<file path="config.mk">
export PLATFORM = asap7
export DESIGN_NAME = ex_stage
export DESIGN_NICKNAME = d
export VERILOG_FILES = /design/src/rtl/ex_stage.sv
export SDC_FILE = /design/constraint.sdc
export NUM_CORES = 1
export LEC_CHECK = 0
export ABC_AREA = 1
export BUFFER_PORTS_ARGS = -buffer_cell BUFx4_ASAP7_75t_R
export CAP_MARGIN = 15
export CORE_ASPECT_RATIO = 0.6
export CORE_MARGIN = 0.75
export CORE_UTILIZATION = 30
export CORNER = TC
export CTS_CLUSTER_SIZE = 24
export DETAILED_ROUTE_END_ITERATION = 10
export PLACE_DENSITY = 0.48
export SLEW_MARGIN = 40
export SYNTH_ARGS = -nofsm -noshare
export SYNTH_HDL_FRONTEND = slang
export SYNTH_SLANG_ARGS = --single-unit
export TNS_END_PERCENT = 10
</file>
<file path="constraint.sdc">
# times in ps, capacitances in fF
create_clock -name clk -period 698 [get_ports clk]
set_input_delay 139.6 -clock clk [delete_from_list [all_inputs] [get_ports clk]]
set_output_delay 139.6 -clock clk [all_outputs]
set_load 0.5 [all_outputs]
</file>
<file path="src/rtl/ex_stage.sv">
// ex_stage: execute stage of the 8-bit pipelined core.
// Forwarded operands, single-cycle ALU, iterative shift-add multiply, EX/MEM register.
module ex_stage #(
  parameter int DATA_W     = 8,
  parameter int REG_W      = 5,
  parameter int MUL_CYCLES = DATA_W
) (
  input  logic              clk,
  input  logic              rst_n,
  input  logic              in_valid,
  input  logic [DATA_W-1:0] in_rs_data,
  input  logic [DATA_W-1:0] in_rt_data,
  input  logic [DATA_W-1:0] in_imm,
  input  logic              in_alu_src,
  input  logic [3:0]        in_alu_op,
  input  logic [REG_W-1:0]  in_rd,
  input  logic              in_reg_write,
  input  logic              in_mem_read,
  input  logic              in_mem_write,
  input  logic [1:0]        forward_a,
  input  logic [1:0]        forward_b,
  input  logic [DATA_W-1:0] mem_fwd_data,
  input  logic [DATA_W-1:0] wb_fwd_data,
  input  logic              mem_stall,
  input  logic              flush,
  output logic              ex_busy,
  output logic              ex_mem_valid,
  output logic              ex_mem_reg_write,
  output logic              ex_mem_mem_read,
  output logic              ex_mem_mem_write,
  output logic [DATA_W-1:0] ex_mem_result,
  output logic [DATA_W-1:0] ex_mem_store_data,
  output logic [REG_W-1:0]  ex_mem_rd,
  output logic              ex_mem_zero,
  output logic              ex_mem_carry
);

  localparam int CNT_W = (MUL_CYCLES > 1) ? $clog2(MUL_CYCLES) : 1;
  localparam logic [CNT_W-1:0] CNT_LAST = CNT_W'(MUL_CYCLES - 1);

  localparam logic [3:0] OP_ADD   = 4'd0;
  localparam logic [3:0] OP_SUB   = 4'd1;
  localparam logic [3:0] OP_AND   = 4'd2;
  localparam logic [3:0] OP_OR    = 4'd3;
  localparam logic [3:0] OP_XOR   = 4'd4;
  localparam logic [3:0] OP_SLT   = 4'd5;
  localparam logic [3:0] OP_SHL   = 4'd6;
  localparam logic [3:0] OP_SHR   = 4'd7;
  localparam logic [3:0] OP_MUL   = 4'd8;
  localparam logic [3:0] OP_PASSB = 4'd9;

  typedef enum logic {
    IDLE,
    RUN
  } state_t;

  state_t            state;
  logic [CNT_W-1:0]  cnt;
  logic [DATA_W-1:0] mcand;
  logic [DATA_W-1:0] mplier;
  logic [DATA_W-1:0] acc;
  logic [REG_W-1:0]  mul_rd;
  logic              mul_rw;
  logic              mul_mr;
  logic              mul_mw;

  logic [DATA_W-1:0] op_a;
  logic [DATA_W-1:0] rt_fwd;
  logic [DATA_W-1:0] op_b;
  logic [DATA_W-1:0] alu_res;
  logic [DATA_W-1:0] acc_next;
  logic              alu_carry;
  logic              is_mul;
  logic              last;

  function automatic logic [DATA_W-1:0] fwd(
    input logic [1:0]        sel,
    input logic [DATA_W-1:0] id_val,
    input logic [DATA_W-1:0] mem_val,
    input logic [DATA_W-1:0] wb_val
  );
    case (sel)
      2'b10:   return mem_val;
      2'b01:   return wb_val;
      default: return id_val;
    endcase
  endfunction

  assign op_a   = fwd(forward_a, in_rs_data, mem_fwd_data, wb_fwd_data);
  assign rt_fwd = fwd(forward_b, in_rt_data, mem_fwd_data, wb_fwd_data);
  assign op_b   = in_alu_src ? in_imm : rt_fwd;
  assign is_mul = (in_alu_op == OP_MUL);

  always_comb begin
    alu_res   = '0;
    alu_carry = 1'b0;
    case (in_alu_op)
      OP_ADD: {alu_carry, alu_res} = {1'b0, op_a} + {1'b0, op_b};
      OP_SUB: begin
        alu_res   = op_a - op_b;
        alu_carry = (op_a < op_b);
      end
      OP_AND:   alu_res = op_a & op_b;
      OP_OR:    alu_res = op_a | op_b;
      OP_XOR:   alu_res = op_a ^ op_b;
      OP_SLT:   alu_res = DATA_W'($signed(op_a) < $signed(op_b));
      OP_SHL:   alu_res = op_a << op_b[2:0];
      OP_SHR:   alu_res = op_a >> op_b[2:0];
      OP_PASSB: alu_res = op_b;
      default:  alu_res = '0;
    endcase
  end

  assign acc_next = mplier[0] ? (acc + mcand) : acc;
  assign last     = (state == RUN) && (cnt == CNT_LAST);

  // A stalled or unflushed MUL in IDLE still has to hold ID/EX.
  always_comb begin
    ex_busy = 1'b0;
    if (rst_n) begin
      if (state == RUN)
        ex_busy = !(last && !mem_stall);
      else
        ex_busy = in_valid && is_mul && (mem_stall || !flush);
    end
  end

  always_ff @(posedge clk or negedge rst_n) begin
    if (!rst_n) begin
      state             <= IDLE;
      cnt               <= '0;
      mcand             <= '0;
      mplier            <= '0;
      acc               <= '0;
      mul_rd            <= '0;
      mul_rw            <= 1'b0;
      mul_mr            <= 1'b0;
      mul_mw            <= 1'b0;
      ex_mem_valid      <= 1'b0;
      ex_mem_reg_write  <= 1'b0;
      ex_mem_mem_read   <= 1'b0;
      ex_mem_mem_write  <= 1'b0;
      ex_mem_result     <= '0;
      ex_mem_store_data <= '0;
      ex_mem_rd         <= '0;
      ex_mem_zero       <= 1'b0;
      ex_mem_carry      <= 1'b0;
    end else if (!mem_stall) begin
      ex_mem_valid     <= 1'b0;
      ex_mem_reg_write <= 1'b0;
      ex_mem_mem_read  <= 1'b0;
      ex_mem_mem_write <= 1'b0;
      if (flush) begin
        state <= IDLE;
        cnt   <= '0;
      end else if (state == RUN) begin
        acc    <= acc_next;
        mcand  <= mcand << 1;
        mplier <= mplier >> 1;
        cnt    <= cnt + 1'b1;
        if (last) begin
          state            <= IDLE;
          ex_mem_valid     <= 1'b1;
          ex_mem_reg_write <= mul_rw;
          ex_mem_mem_read  <= mul_mr;
          ex_mem_mem_write <= mul_mw;
          ex_mem_rd        <= mul_rd;
          ex_mem_result    <= acc_next;
          ex_mem_zero      <= (acc_next == '0);
          ex_mem_carry     <= 1'b0;
        end
      end else if (in_valid && is_mul) begin
        state  <= RUN;
        cnt    <= '0;
        acc    <= '0;
        mcand  <= op_a;
        mplier <= op_b;
        mul_rd <= in_rd;
        mul_rw <= in_reg_write;
        mul_mr <= in_mem_read;
        mul_mw <= in_mem_write;
      end else if (in_valid) begin
        ex_mem_valid      <= 1'b1;
        ex_mem_reg_write  <= in_reg_write;
        ex_mem_mem_read   <= in_mem_read;
        ex_mem_mem_write  <= in_mem_write;
        ex_mem_rd         <= in_rd;
        ex_mem_result     <= alu_res;
        ex_mem_store_data <= rt_fwd;
        ex_mem_zero       <= (alu_res == '0);
        ex_mem_carry      <= alu_carry;
      end
    end
  end

endmodule

</file>
# Yosys cells after proc, flatten, opt, wreduce, memory -nomap -nowiden
# Index checks and enable logic that the tools add are counted.
[totals] ff_bits=63 input_bits=62 output_inout_bits=28 word_cells=125
[op_classes] add_sub_neg=4 magnitude_cmp=2 n_eq_ne=16 shift=2 muxes=57 bitwise=7 n_reduce_logical=19
[op_table] cell="$mux 8" count=12
[op_table] cell="$pmux 8 s9" count=1
[op_table] cell="$mux 1" count=34
[op_table] cell="$pmux 8 s2" count=2
[op_table] cell="$mux 5" count=4
[op_table] cell="$eq 4x3->1 const B" count=4
[op_table] cell="$logic_not 8->1" count=2
[op_table] cell="$lt 8x8->1" count=2
[op_table] cell="$reduce_and 5->1" count=2
[op_table] cell="$add 8x8->9" count=1
[op_table] cell="$mux 3" count=3
[op_table] cell="$add 8x8->8" count=1
[op_table] cell="$and 8x8->8" count=1
[op_table] cell="$eq 4x2->1 const B" count=2
[op_table] cell="$eq 4x4->1 const B" count=2
[op_table] cell="$or 8x8->8" count=1
[op_table] cell="$shl 8x3->8" count=1
[op_table] cell="$shr 8x3->8" count=1
[op_table] cell="$sub 8x8->8" count=1
[op_table] cell="$xor 8x8->8" count=1
[op_table] cell="$eq 2x1->1 const B" count=2
[op_table] cell="$eq 2x2->1 const B" count=2
[op_table] cell="$eq 4x1->1 const B" count=1
[op_table] cell="$logic_and 1x1->1" count=4
[op_table] cell="other kinds (14)" count=20

# Longest topological paths before layout
# Gate-level depths: netlist of run 1.
[depth] ltp_word=9 depth_mapped=23 ltp_nobuf=22

# Worst setup path after synthesis of run 1
# Ideal clock, no wire load.
[synth_timing] kind="input to register" start="input port forward_b[1]" end="register ex_mem_result[4]" setup_ps=19.5 t_arrival_ps=611.0 t_required_ps=678.5 path_slack_ps=67.4 stages=20 n_path_buf=1 cell_sequence="BUFx6f XNOR2x2 AND2x4 OAI21x1 NAND2x2 AND2x2 FAx1 NAND2x1 AOI21x1 FAx1 NAND2x1 OAI21x1 NOR2x1 NAND3x1 NOR2x1 NAND2x1 NOR2x1 OA21x2 NOR2x1 AO21x1"
[synth_via] elab_chain_len=8
[synth_rtl] item="from (decl)" line_no="21" text="input logic [1:0] forward_b,"
[synth_rtl] item="$eq 2x1->1 or $eq 2x2->1 (tied branches)" line_no="82" text="case (sel)"
[synth_rtl] item="$pmux 8 s2 *" line_no="82"
[synth_rtl] item="$mux 8 *" line_no="91" text="assign op_b = in_alu_src ? in_imm : rt_fwd;"
[synth_rtl] item="$sub 8x8->8 (tied with other cells)" line_no="100" text="alu_res = op_a - op_b;"
[synth_rtl] item="$pmux 8 s9 *" line_no="97" text="case (in_alu_op)"
[synth_rtl] item="$mux 8 *" line_no="182" text="end else if (in_valid) begin"
[synth_rtl] item="$mux 8 *" line_no="172" text="end else if (in_valid && is_mul) begin"
[synth_rtl] item="$mux 8 *" line_no="156" text="end else if (state == RUN) begin"
[synth_rtl] item="to (signal assigned)" line_no="168" text="ex_mem_result <= acc_next;"
[synth_rtl] item="to (signal assigned)" line_no="188" text="ex_mem_result <= alu_res;"
[synth_rtl] item="to (decl)" line_no="31" text="output logic [DATA_W-1:0] ex_mem_result,"
# Every way passes the cells marked *; elsewhere a longest branch is shown, timed or not. The select of a mux whose other input is x is not followed.
# A chain may end at the register's enable or synchronous reset.

# Final worst setup path of run 1
[layout_timing] start="input port forward_b[0]" end="register ex_mem_zero"
[layout_via] elab_chain_len=9
[layout_rtl] item="$eq 2x1->1 or $eq 2x2->1 (tied branches)" line_no="82"
[layout_rtl] item="$pmux 8 s2 *" line_no="82"
[layout_rtl] item="$mux 8 *" line_no="91"
[layout_rtl] item="$sub 8x8->8 (tied with other cells)" line_no="100"
[layout_rtl] item="$pmux 8 s9 *" line_no="97"
[layout_rtl] item="$logic_not 8->1 *" line_no="190" text="ex_mem_zero <= (alu_res == '0);"
[layout_rtl] item="$mux 1 *" line_no="182"
[layout_rtl] item="$mux 1 *" line_no="172"
[layout_rtl] item="$mux 1 *" line_no="156"
[layout_rtl] item="to (signal assigned)" line_no="169" text="ex_mem_zero <= (acc_next == '0);"
[layout_rtl] item="to (signal assigned)" line_no="190"
[layout_rtl] item="to (decl)" line_no="34" text="output logic ex_mem_zero,"
# Marked as above.

==> results of run 1 <==
[synthesized netlist by cell type]
cell type / instances / area share, %
INVx1_ASAP7_75t_R: 137 / 6.2
NAND2x1_ASAP7_75t_R: 97 / 8.8
NOR2x1_ASAP7_75t_R: 96 / 8.7
AO21x1_ASAP7_75t_R: 71 / 6.4
DFFASRHQNx1_ASAP7_75t_R: 63 / 25
OAI21x1_ASAP7_75t_R: 63 / 7.6
AOI21x1_ASAP7_75t_R: 59 / 7.1
NAND3x1_ASAP7_75t_R: 40 / 6.6
OA21x2_ASAP7_75t_R: 28 / 3.0
AND2x2_ASAP7_75t_R: 27 / 2.4
BUFx2_ASAP7_75t_R: 23 / 1.7
AND3x1_ASAP7_75t_R: 15 / 1.4
AOI22x1_ASAP7_75t_R: 10 / 1.5
FAx1_ASAP7_75t_R: 10 / 2.1
NOR3x1_ASAP7_75t_R: 8 / 1.3
OR3x1_ASAP7_75t_R: 8 / 0.72
OAI22x1_ASAP7_75t_R: 7 / 1.1
AO221x1_ASAP7_75t_R: 6 / 0.90
INVx2_ASAP7_75t_R: 6 / 0.36
NOR2x2_ASAP7_75t_R: 6 / 0.90
XOR2x2_ASAP7_75t_R: 6 / 0.99
AO22x1_ASAP7_75t_R: 5 / 0.68
NAND2x2_ASAP7_75t_R: 5 / 0.75
OA211x2_ASAP7_75t_R: 5 / 0.60
OR2x2_ASAP7_75t_R: 5 / 0.45
AOI211x1_ASAP7_75t_R: 4 / 0.72
XNOR2x2_ASAP7_75t_R: 3 / 0.50
AND4x1_ASAP7_75t_R: 2 / 0.21
AO32x1_ASAP7_75t_R: 2 / 0.24
BUFx12f_ASAP7_75t_R: 2 / 0.54
MAJx2_ASAP7_75t_R: 2 / 0.27
AND2x4_ASAP7_75t_R: 1 / 0.15
AND5x1_ASAP7_75t_R: 1 / 0.12
BUFx6f_ASAP7_75t_R: 1 / 0.15
INVx4_ASAP7_75t_R: 1 / 0.090
TIEHIx1_ASAP7_75t_R: 1 / 0.045
[registers in the layout (all words and copies together) (netlist names)]
register,count
acc,8
ex_mem_result,8
ex_mem_store_data,8
mcand,8
mplier,8
ex_mem_rd,5
mul_rd,5
cnt,3
ex_mem_carry,1
ex_mem_mem_read,1
ex_mem_mem_write,1
ex_mem_reg_write,1
ex_mem_valid,1
ex_mem_zero,1
mul_mr,1
mul_mw,1
mul_rw,1
state,1
[final timing paths]
| path | from | end | slack, ps | cells past startpoint |
|---|---|---|---|---|
| setup / recovery | forward_b[0] | ex_mem_zero | 106 | 23 |
| hold / removal | mplier[4] | mplier[4] | 55 | 1 |
| setup reg to reg | acc[0] | ex_mem_result[7] | 208 | 19 |
| hold reg to reg | mplier[4] | mplier[4] | 55 | 1 |
| max in group asynchronous | rst_n | ex_mem_result[6] | 539 | 3 |
| min in group asynchronous | rst_n | mul_mw | 79 | 1 |
[critical path, cell delays in order]
cell	delay, ps
BUFx4_ASAP7_75t_R	33
INVx4_ASAP7_75t_R	19
NOR2x1_ASAP7_75t_R	29
NAND2x1_ASAP7_75t_R	15
NAND2x1_ASAP7_75t_R	20
OAI21x1_ASAP7_75t_R	23
NAND2x2_ASAP7_75t_R	17
AND2x2_ASAP7_75t_R	35
FAx1_ASAP7_75t_R	30
NAND2x1_ASAP7_75t_R	26
AOI21x1_ASAP7_75t_R	21
FAx1_ASAP7_75t_R	58
NAND2x1_ASAP7_75t_R	24
OAI21x1_ASAP7_75t_R	15
NOR2x1_ASAP7_75t_R	16
NAND3x1_ASAP7_75t_R	14
NOR2x1_ASAP7_75t_R	14
NAND2x1_ASAP7_75t_R	11
NOR2x1_ASAP7_75t_R	16
NAND3x1_ASAP7_75t_R	13
NOR2x1_ASAP7_75t_R	13
NAND2x1_ASAP7_75t_R	11
AOI21x1_ASAP7_75t_R	12
[cells by family after synthesis]
kind of cell             Yosys count  synth area share (%)
flip-flops                        63                  24.7
XOR/XNOR                           9                  1.49
adder cells (fa/ha/maj)           12                  2.38
AO/OA/AOI/OAI                    260                  29.8
buffers and inverters            170                  9.07
AND/OR/NAND/NOR                  311                  32.5
other                              1                0.0452
[per-layer routing]
metal / vias to the layer above / part of all wire [%] / track usage [%]
M4: 70 / 10 / 3.54
M5: 0 / 1.4 / 1.11
M2: 4305 / 52 / 25.6
M3: 455 / 36 / 12.3
M7: - / 0 / 0
M1: 2918 / - / -
M6: 0 / 0 / 0
[metrics by stage]
stage          instance area (um^2)  setup slack [ps]  util, %
2_1_floorplan                  99.5              67.4        -
3_3_place_gp                    110              62.7     34.5
3_5_place_dp                    111              50.5     34.6
4_1_cts                         113               110     35.3
5_1_grt                         113              79.5     35.5
6_report                        113               106     35.5
[cell usage in the layout, fill, tap and decap left out, types with 5 or more instances in the layout]
master and n:
BUFx8_ASAP7_75t_R 9, NOR2x2_ASAP7_75t_R 6, OAI21x1_ASAP7_75t_R 63, AND3x1_ASAP7_75t_R 15
TIEHIx1_ASAP7_75t_R 63, OA21x2_ASAP7_75t_R 28, OR3x1_ASAP7_75t_R 8, BUFx3_ASAP7_75t_R 10
AOI22x1_ASAP7_75t_R 10, FAx1_ASAP7_75t_R 10, AND2x2_ASAP7_75t_R 27, NAND2x2_ASAP7_75t_R 5
NAND3x1_ASAP7_75t_R 40, INVx1_ASAP7_75t_R 137, AOI21x1_ASAP7_75t_R 59, AO21x1_ASAP7_75t_R 71
AO221x1_ASAP7_75t_R 6, BUFx4_ASAP7_75t_R 89, DFFASRHQNx1_ASAP7_75t_R 63, OAI22x1_ASAP7_75t_R 7
OR2x2_ASAP7_75t_R 5, NOR2x1_ASAP7_75t_R 96, XOR2x2_ASAP7_75t_R 6, NAND2x1_ASAP7_75t_R 97
AO22x1_ASAP7_75t_R 5, OA211x2_ASAP7_75t_R 5, INVx2_ASAP7_75t_R 6, NOR3x1_ASAP7_75t_R 8
[report_power, final]
group,switching (mW),internal [mW]
Combinational,0.129,0.0971
Clock,0.0471,0.0496
Sequential,0.0177,0.124
[final cells by class]
type	instances	area [um^2]	area share [%]
multi-input combinational	592	64.0	56.5
sequential	63	23.9	21.1
timing repair buffer	105	11.1	9.79
inverter	144	6.43	5.67
tap	102	2.97	2.62
tie	63	2.76	2.43
clock buffer	10	1.65	1.45
clock inverter	6	0.554	0.489
==> impl_results.rst, run 1 <==
.. list-table::
   :header-rows: 1

   * - Metric
     - Value
   * - M4 WL post-DR
     - 278 um
   * - CTS hold repair buffers
     - 0
   * - Cells after Synth
     - 826
   * - Routability cong.
     - 0.628
   * - CTS tree
     - built
   * - Critical path class
     - input port to register
   * - Die ar.
     - 380 um^2
   * - Clock-pin slew on the worst setup and hold paths
     - 15 ps
   * - Distinct cell type count after synthesis
     - 36
   * - Final clock period utilization by the worst path
     - 84.8%
   * - Min Tclk post-route
     - 592 ps
   * - Post-Syn Area
     - 96.7 um^2
   * - Final number of hold-violating endpoints
     - 0
   * - Vias/cell
     - 7.14
   * - Number of standard cells in the final layout excluding fillers
     - 1,085
   * - Number of antenna cells inserted
     - 0
   * - Sinks on the clock net
     - 63
   * - Count of synthesis-stage warnings from yosys
     - 1
   * - Total I/O pin count
     - 90
   * - Slew at the pin with the worst max-slew slack
     - 165 ps
   * - Setup Skew
     - 2.96 ps
   * - Number of levels in the clock H-tree
     - 3
   * - Min-Delay Path Class
     - register to register
   * - Later-pin clock latency in the skew report
     - 55 ps
   * - Synth Register Bits
     - 63
   * - Endpoint required time on the critical path
     - 734 ps
   * - Number of nets in the final layout
     - 1,050
   * - PnR Total Power
     - 465 uW
   * - Die Span Y
     - 15.4 um
   * - Share of layout cells above drive strength 1
     - 22.0%
   * - Iteration-0 DRC Markers
     - 122
   * - Type of destination of the critical path
     - register
   * - Detailed Place HPWL
     - 2210 um
   * - Worst ir drop on vdd
     - 0.00117 V
   * - Total negative setup slack
     - 0 ps
   * - Placed cells
     - 1,067
   * - Standby leakage power
     - 83.1 nW
   * - Port buffer count
     - 89
   * - Worst-path maximum fanout
     - 10
   * - Initial standard-cell utilization of the core
     - 30.3%
   * - Total of endpoints with negative setup slack in the final report
     - 0
   * - Clock buffer depth
     - 2
   * - Pwr/cell area
     - 4100 nW/um^2
   * - Filler cell count in the final layout
     - 1,656
   * - Synthesis-to-layout area growth
     - 17.2%
   * - Number of max-slew violations in the final report
     - 0
   * - Site Rows
     - 51
   * - Post-CTS setup buffer count
     - 0
   * - Number of buffers created by CTS
     - 9
   * - Sequential fraction of the synthesis area
     - 24.7%
   * - Wire length of the first global-routing pass
     - 3980 um
   * - Startpoint type of the worst setup path
     - input port
   * - Detailed Routing Iterations Pass 1
     - 4
   * - Maximum number of pins on one net before global-route repair
     - 65
   * - Post-Route WL
     - 2660 um
   * - Routed Antenna Nets
     - 0
   * - WL/cell
     - 2.45 um
   * - Vias in the first global route
     - 6,786
   * - Slew margin rel.
     - 48.6%
   * - Worst hold margin
     - 55.2 ps
   * - Data arrival time of the critical path
     - 628 ps
   * - Floorplan die width
     - 24.7 um
   * - Root cell of the clock tree
     - BUFx8_ASAP7_75t_R
   * - Total routing usage reported by global routing
     - 8.58%
   * - Leftover overflow at the end of global routing
     - 0
   * - M2 Routed Length
     - 1380 um
   * - Result of the run
     - complete, no violations
   * - Post-route DRC violation count
     - 0
   * - Detailed-routed wire length on M3
     - 965 um
   * - Mean Syn Cell Area
     - 0.117 um^2
   * - Setup repair after global routing missed its margin
     - false
   * - DR vias
     - 7,748
   * - Total core area
     - 319 um^2
   * - Total of cells resized after clock tree synthesis
     - 0
   * - Max Fclk
     - 1690 MHz
   * - Number of violations of the max-capacitance limit
     - 0
No activity file was read; power rests on OpenSTA's default activity.
==> run 2, diff against run 1 <==
==> constraint.sdc (replaced) <==
# times in ps, capacitances in fF
create_clock -name clk -period 570 [get_ports clk]
set_input_delay 114 -clock clk [delete_from_list [all_inputs] [get_ports clk]]
set_output_delay 114 -clock clk [all_outputs]
set_load 0.5 [all_outputs]
==> impl_results.rst, run 2 (same netlist as run 1, synthesis figures left out) <==
.. list-table::
   :header-rows: 1

   * - Metric
     - Value
   * - Floorplan die width
     - 24.7 um
   * - Total of endpoints with negative setup slack in the final report
     - 0
   * - Leftover overflow at the end of global routing
     - 0
   * - PnR Total Power
     - 591 uW
   * - CTS tree
     - built
   * - Delay of the slowest cell on the worst path
     - 52 ps
   * - M4 WL post-DR
     - 313 um
   * - Setup repair after global routing missed its margin
     - false
   * - Routed Antenna Nets
     - 0
   * - Vias/cell
     - 7.03
   * - Total routing usage reported by global routing
     - 8.86%
   * - Initial standard-cell utilization of the core
     - 30.3%
   * - Number of violations of the max-capacitance limit
     - 0
   * - Data arrival time of the critical path
     - 551 ps
   * - Wire length of the first global-routing pass
     - 4120 um
   * - Detailed Place HPWL
     - 2320 um
   * - Final worst-path setup slack
     - 53.6 ps
   * - Maximum number of pins on one net before global-route repair
     - 35
   * - Result of the run
     - complete, no violations
   * - Standby leakage power
     - 89.1 nW
   * - Total of cells resized after clock tree synthesis
     - 0
   * - Final number of hold-violating endpoints
     - 0
   * - Post-route DRC violation count
     - 0
   * - Root cell of the clock tree
     - BUFx8_ASAP7_75t_R
   * - Routability cong.
     - 0.611
   * - Top delay family on crit path
     - simple AND/OR/NAND/NOR gates
   * - Number of max-slew violations in the final report
     - 0
   * - Min Tclk post-route
     - 516 ps
   * - M2 Routed Length
     - 1410 um
   * - Synthesis-to-layout area growth
     - 21.8%
   * - Worst R2R Path Depth
     - 19
   * - Number of antenna cells inserted
     - 0
   * - Share of layout cells above drive strength 1
     - 25.6%
   * - Startpoint type of the worst setup path
     - input port
   * - Commonest cells after routing, fill and taps aside
     - 137 x INVx1_ASAP7_75t_R, 97 x NAND2x1_ASAP7_75t_R, 96 x NOR2x1_ASAP7_75t_R, 89 x BUFx4_ASAP7_75t_R, 71 x AO21x1_ASAP7_75t_R
   * - Number of buffers created by CTS
     - 9
   * - Placed cells
     - 1,115
   * - Clock buffer depth
     - 2
   * - Number of cells on the worst hold path
     - 1
   * - Total core area
     - 319 um^2
   * - Buffers & Inverters on Critical Path
     - 2
   * - Worst ir drop on vdd
     - 0.00207 V
   * - Later-pin clock latency in the skew report
     - 55 ps
   * - Detailed-routed wire length on M3
     - 984 um
   * - DP Worst Slack
     - -1.32 ps
   * - Crit. path cell count
     - 22
   * - Type of destination of the critical path
     - register
   * - Die Span Y
     - 15.4 um
   * - Number of standard cells in the final layout excluding fillers
     - 1,133
   * - Max stage delay cell, worst path
     - FAx1_ASAP7_75t_R
   * - Min-Delay Path Class
     - register to register
   * - Max Fclk
     - 1940 MHz
   * - Detailed Routing Iterations Pass 1
     - 3
   * - WL/cell
     - 2.43 um
   * - Clock-pin slew on the worst setup and hold paths
     - 15 ps
   * - Total I/O pin count
     - 90
   * - Port buffer count
     - 89
   * - Critical path class
     - input port to register
   * - Site Rows
     - 51
   * - Slew margin rel.
     - 49.1%
   * - Number of nets in the final layout
     - 1,098
   * - Die ar.
     - 380 um^2
   * - Sinks on the clock net
     - 63
   * - Pwr/cell area
     - 5010 nW/um^2
   * - Post-CTS setup buffer count
     - 0
   * - Iteration-0 DRC Markers
     - 115
   * - Worst hold margin
     - 55.4 ps
   * - Slew at the pin with the worst max-slew slack
     - 163 ps
   * - Post-Route WL
     - 2750 um
   * - DR vias
     - 7,965
   * - Most common library cell in the layout ignoring fill and taps
     - INVx1_ASAP7_75t_R
   * - Setup Skew
     - 3.66 ps
   * - Endpoint required time on the critical path
     - 604 ps
   * - Worst-path maximum fanout
     - 5
   * - Vias in the first global route
     - 7,037
   * - CTS hold repair buffers
     - 0
   * - Sequence of cells on the critical path
     - BUFx4 > INVx4 > NOR2x1 > NAND2x1 > NAND2x1 > OAI21x1 > NAND2x2 > AND2x4 > FAx1 > NAND2x1 > AOI21x1 > FAx1 > NAND2x1 > OAI21x1 > NOR2x1 > NAND3x1 > NOR2x1 > NAND2x1 > NOR2x1 > OA21x2 > NOR2x1 > AO21x1
   * - Final clock period utilization by the worst path
     - 90.6%
   * - Number of levels in the clock H-tree
     - 3
[run 2: worst paths after layout]
check,from,slack (ps),end
hold reg to reg,mplier[5],55,mplier[5]
max in group asynchronous,rst_n,415,ex_mem_result[4]
setup reg to reg,acc[0],83,ex_mem_result[7]
setup / recovery,forward_b[0],54,ex_mem_result[4]
min in group asynchronous,rst_n,84,mul_rw
hold / removal,mplier[5],55,mplier[5]
[run 2: final cells by class]
class	count	area, um^2
multi-input combinational	592	64.1
inverter	144	6.43
clock inverter	2	0.160
tie	63	2.76
clock buffer	14	2.17
tap	102	2.97
timing repair buffer	153	15.4
sequential	63	23.9
fill	1648	201
[run 2: power by group]
part	switching (mW)	internal, mW
clock	0.0506	0.0731
combinational	0.162	0.131
sequential	0.0220	0.152
total	0.235	0.356
[run 2: per-layer routing]
metal,share of wire (%),vias to the layer above,global-route usage (%)
M7,0,-,0
M6,0,0,0
M5,1.6,0,1.32
M4,11,73,4.29
M3,36,475,12.4
M2,51,4403,26.1
M1,-,3014,-
[run 2: worst register-to-register path, stage by stage (launching register included)]
cell,delay [ps]
DFFASRHQNx1_ASAP7_75t_R,71
NOR2x1_ASAP7_75t_R,24
FAx1_ASAP7_75t_R,24
INVx1_ASAP7_75t_R,18
FAx1_ASAP7_75t_R,23
INVx1_ASAP7_75t_R,18
FAx1_ASAP7_75t_R,23
INVx1_ASAP7_75t_R,18
FAx1_ASAP7_75t_R,23
INVx1_ASAP7_75t_R,17
FAx1_ASAP7_75t_R,23
INVx1_ASAP7_75t_R,18
FAx1_ASAP7_75t_R,28
INVx1_ASAP7_75t_R,13
AO21x1_ASAP7_75t_R,21
AO21x1_ASAP7_75t_R,24
XNOR2x2_ASAP7_75t_R,30
NOR2x1_ASAP7_75t_R,16
NOR2x1_ASAP7_75t_R,19
AOI22x1_ASAP7_75t_R,17
[run 2: metrics by stage]
stage                     TNS, ps  area, um^2  util [%]
after floorplan             -47.3        99.5         -
after global placement          0         115      36.0
after detailed placement    -1.32         115      36.1
after CTS                       0         118      36.9
after global routing            0         118      36.9
final                           0         118      36.9
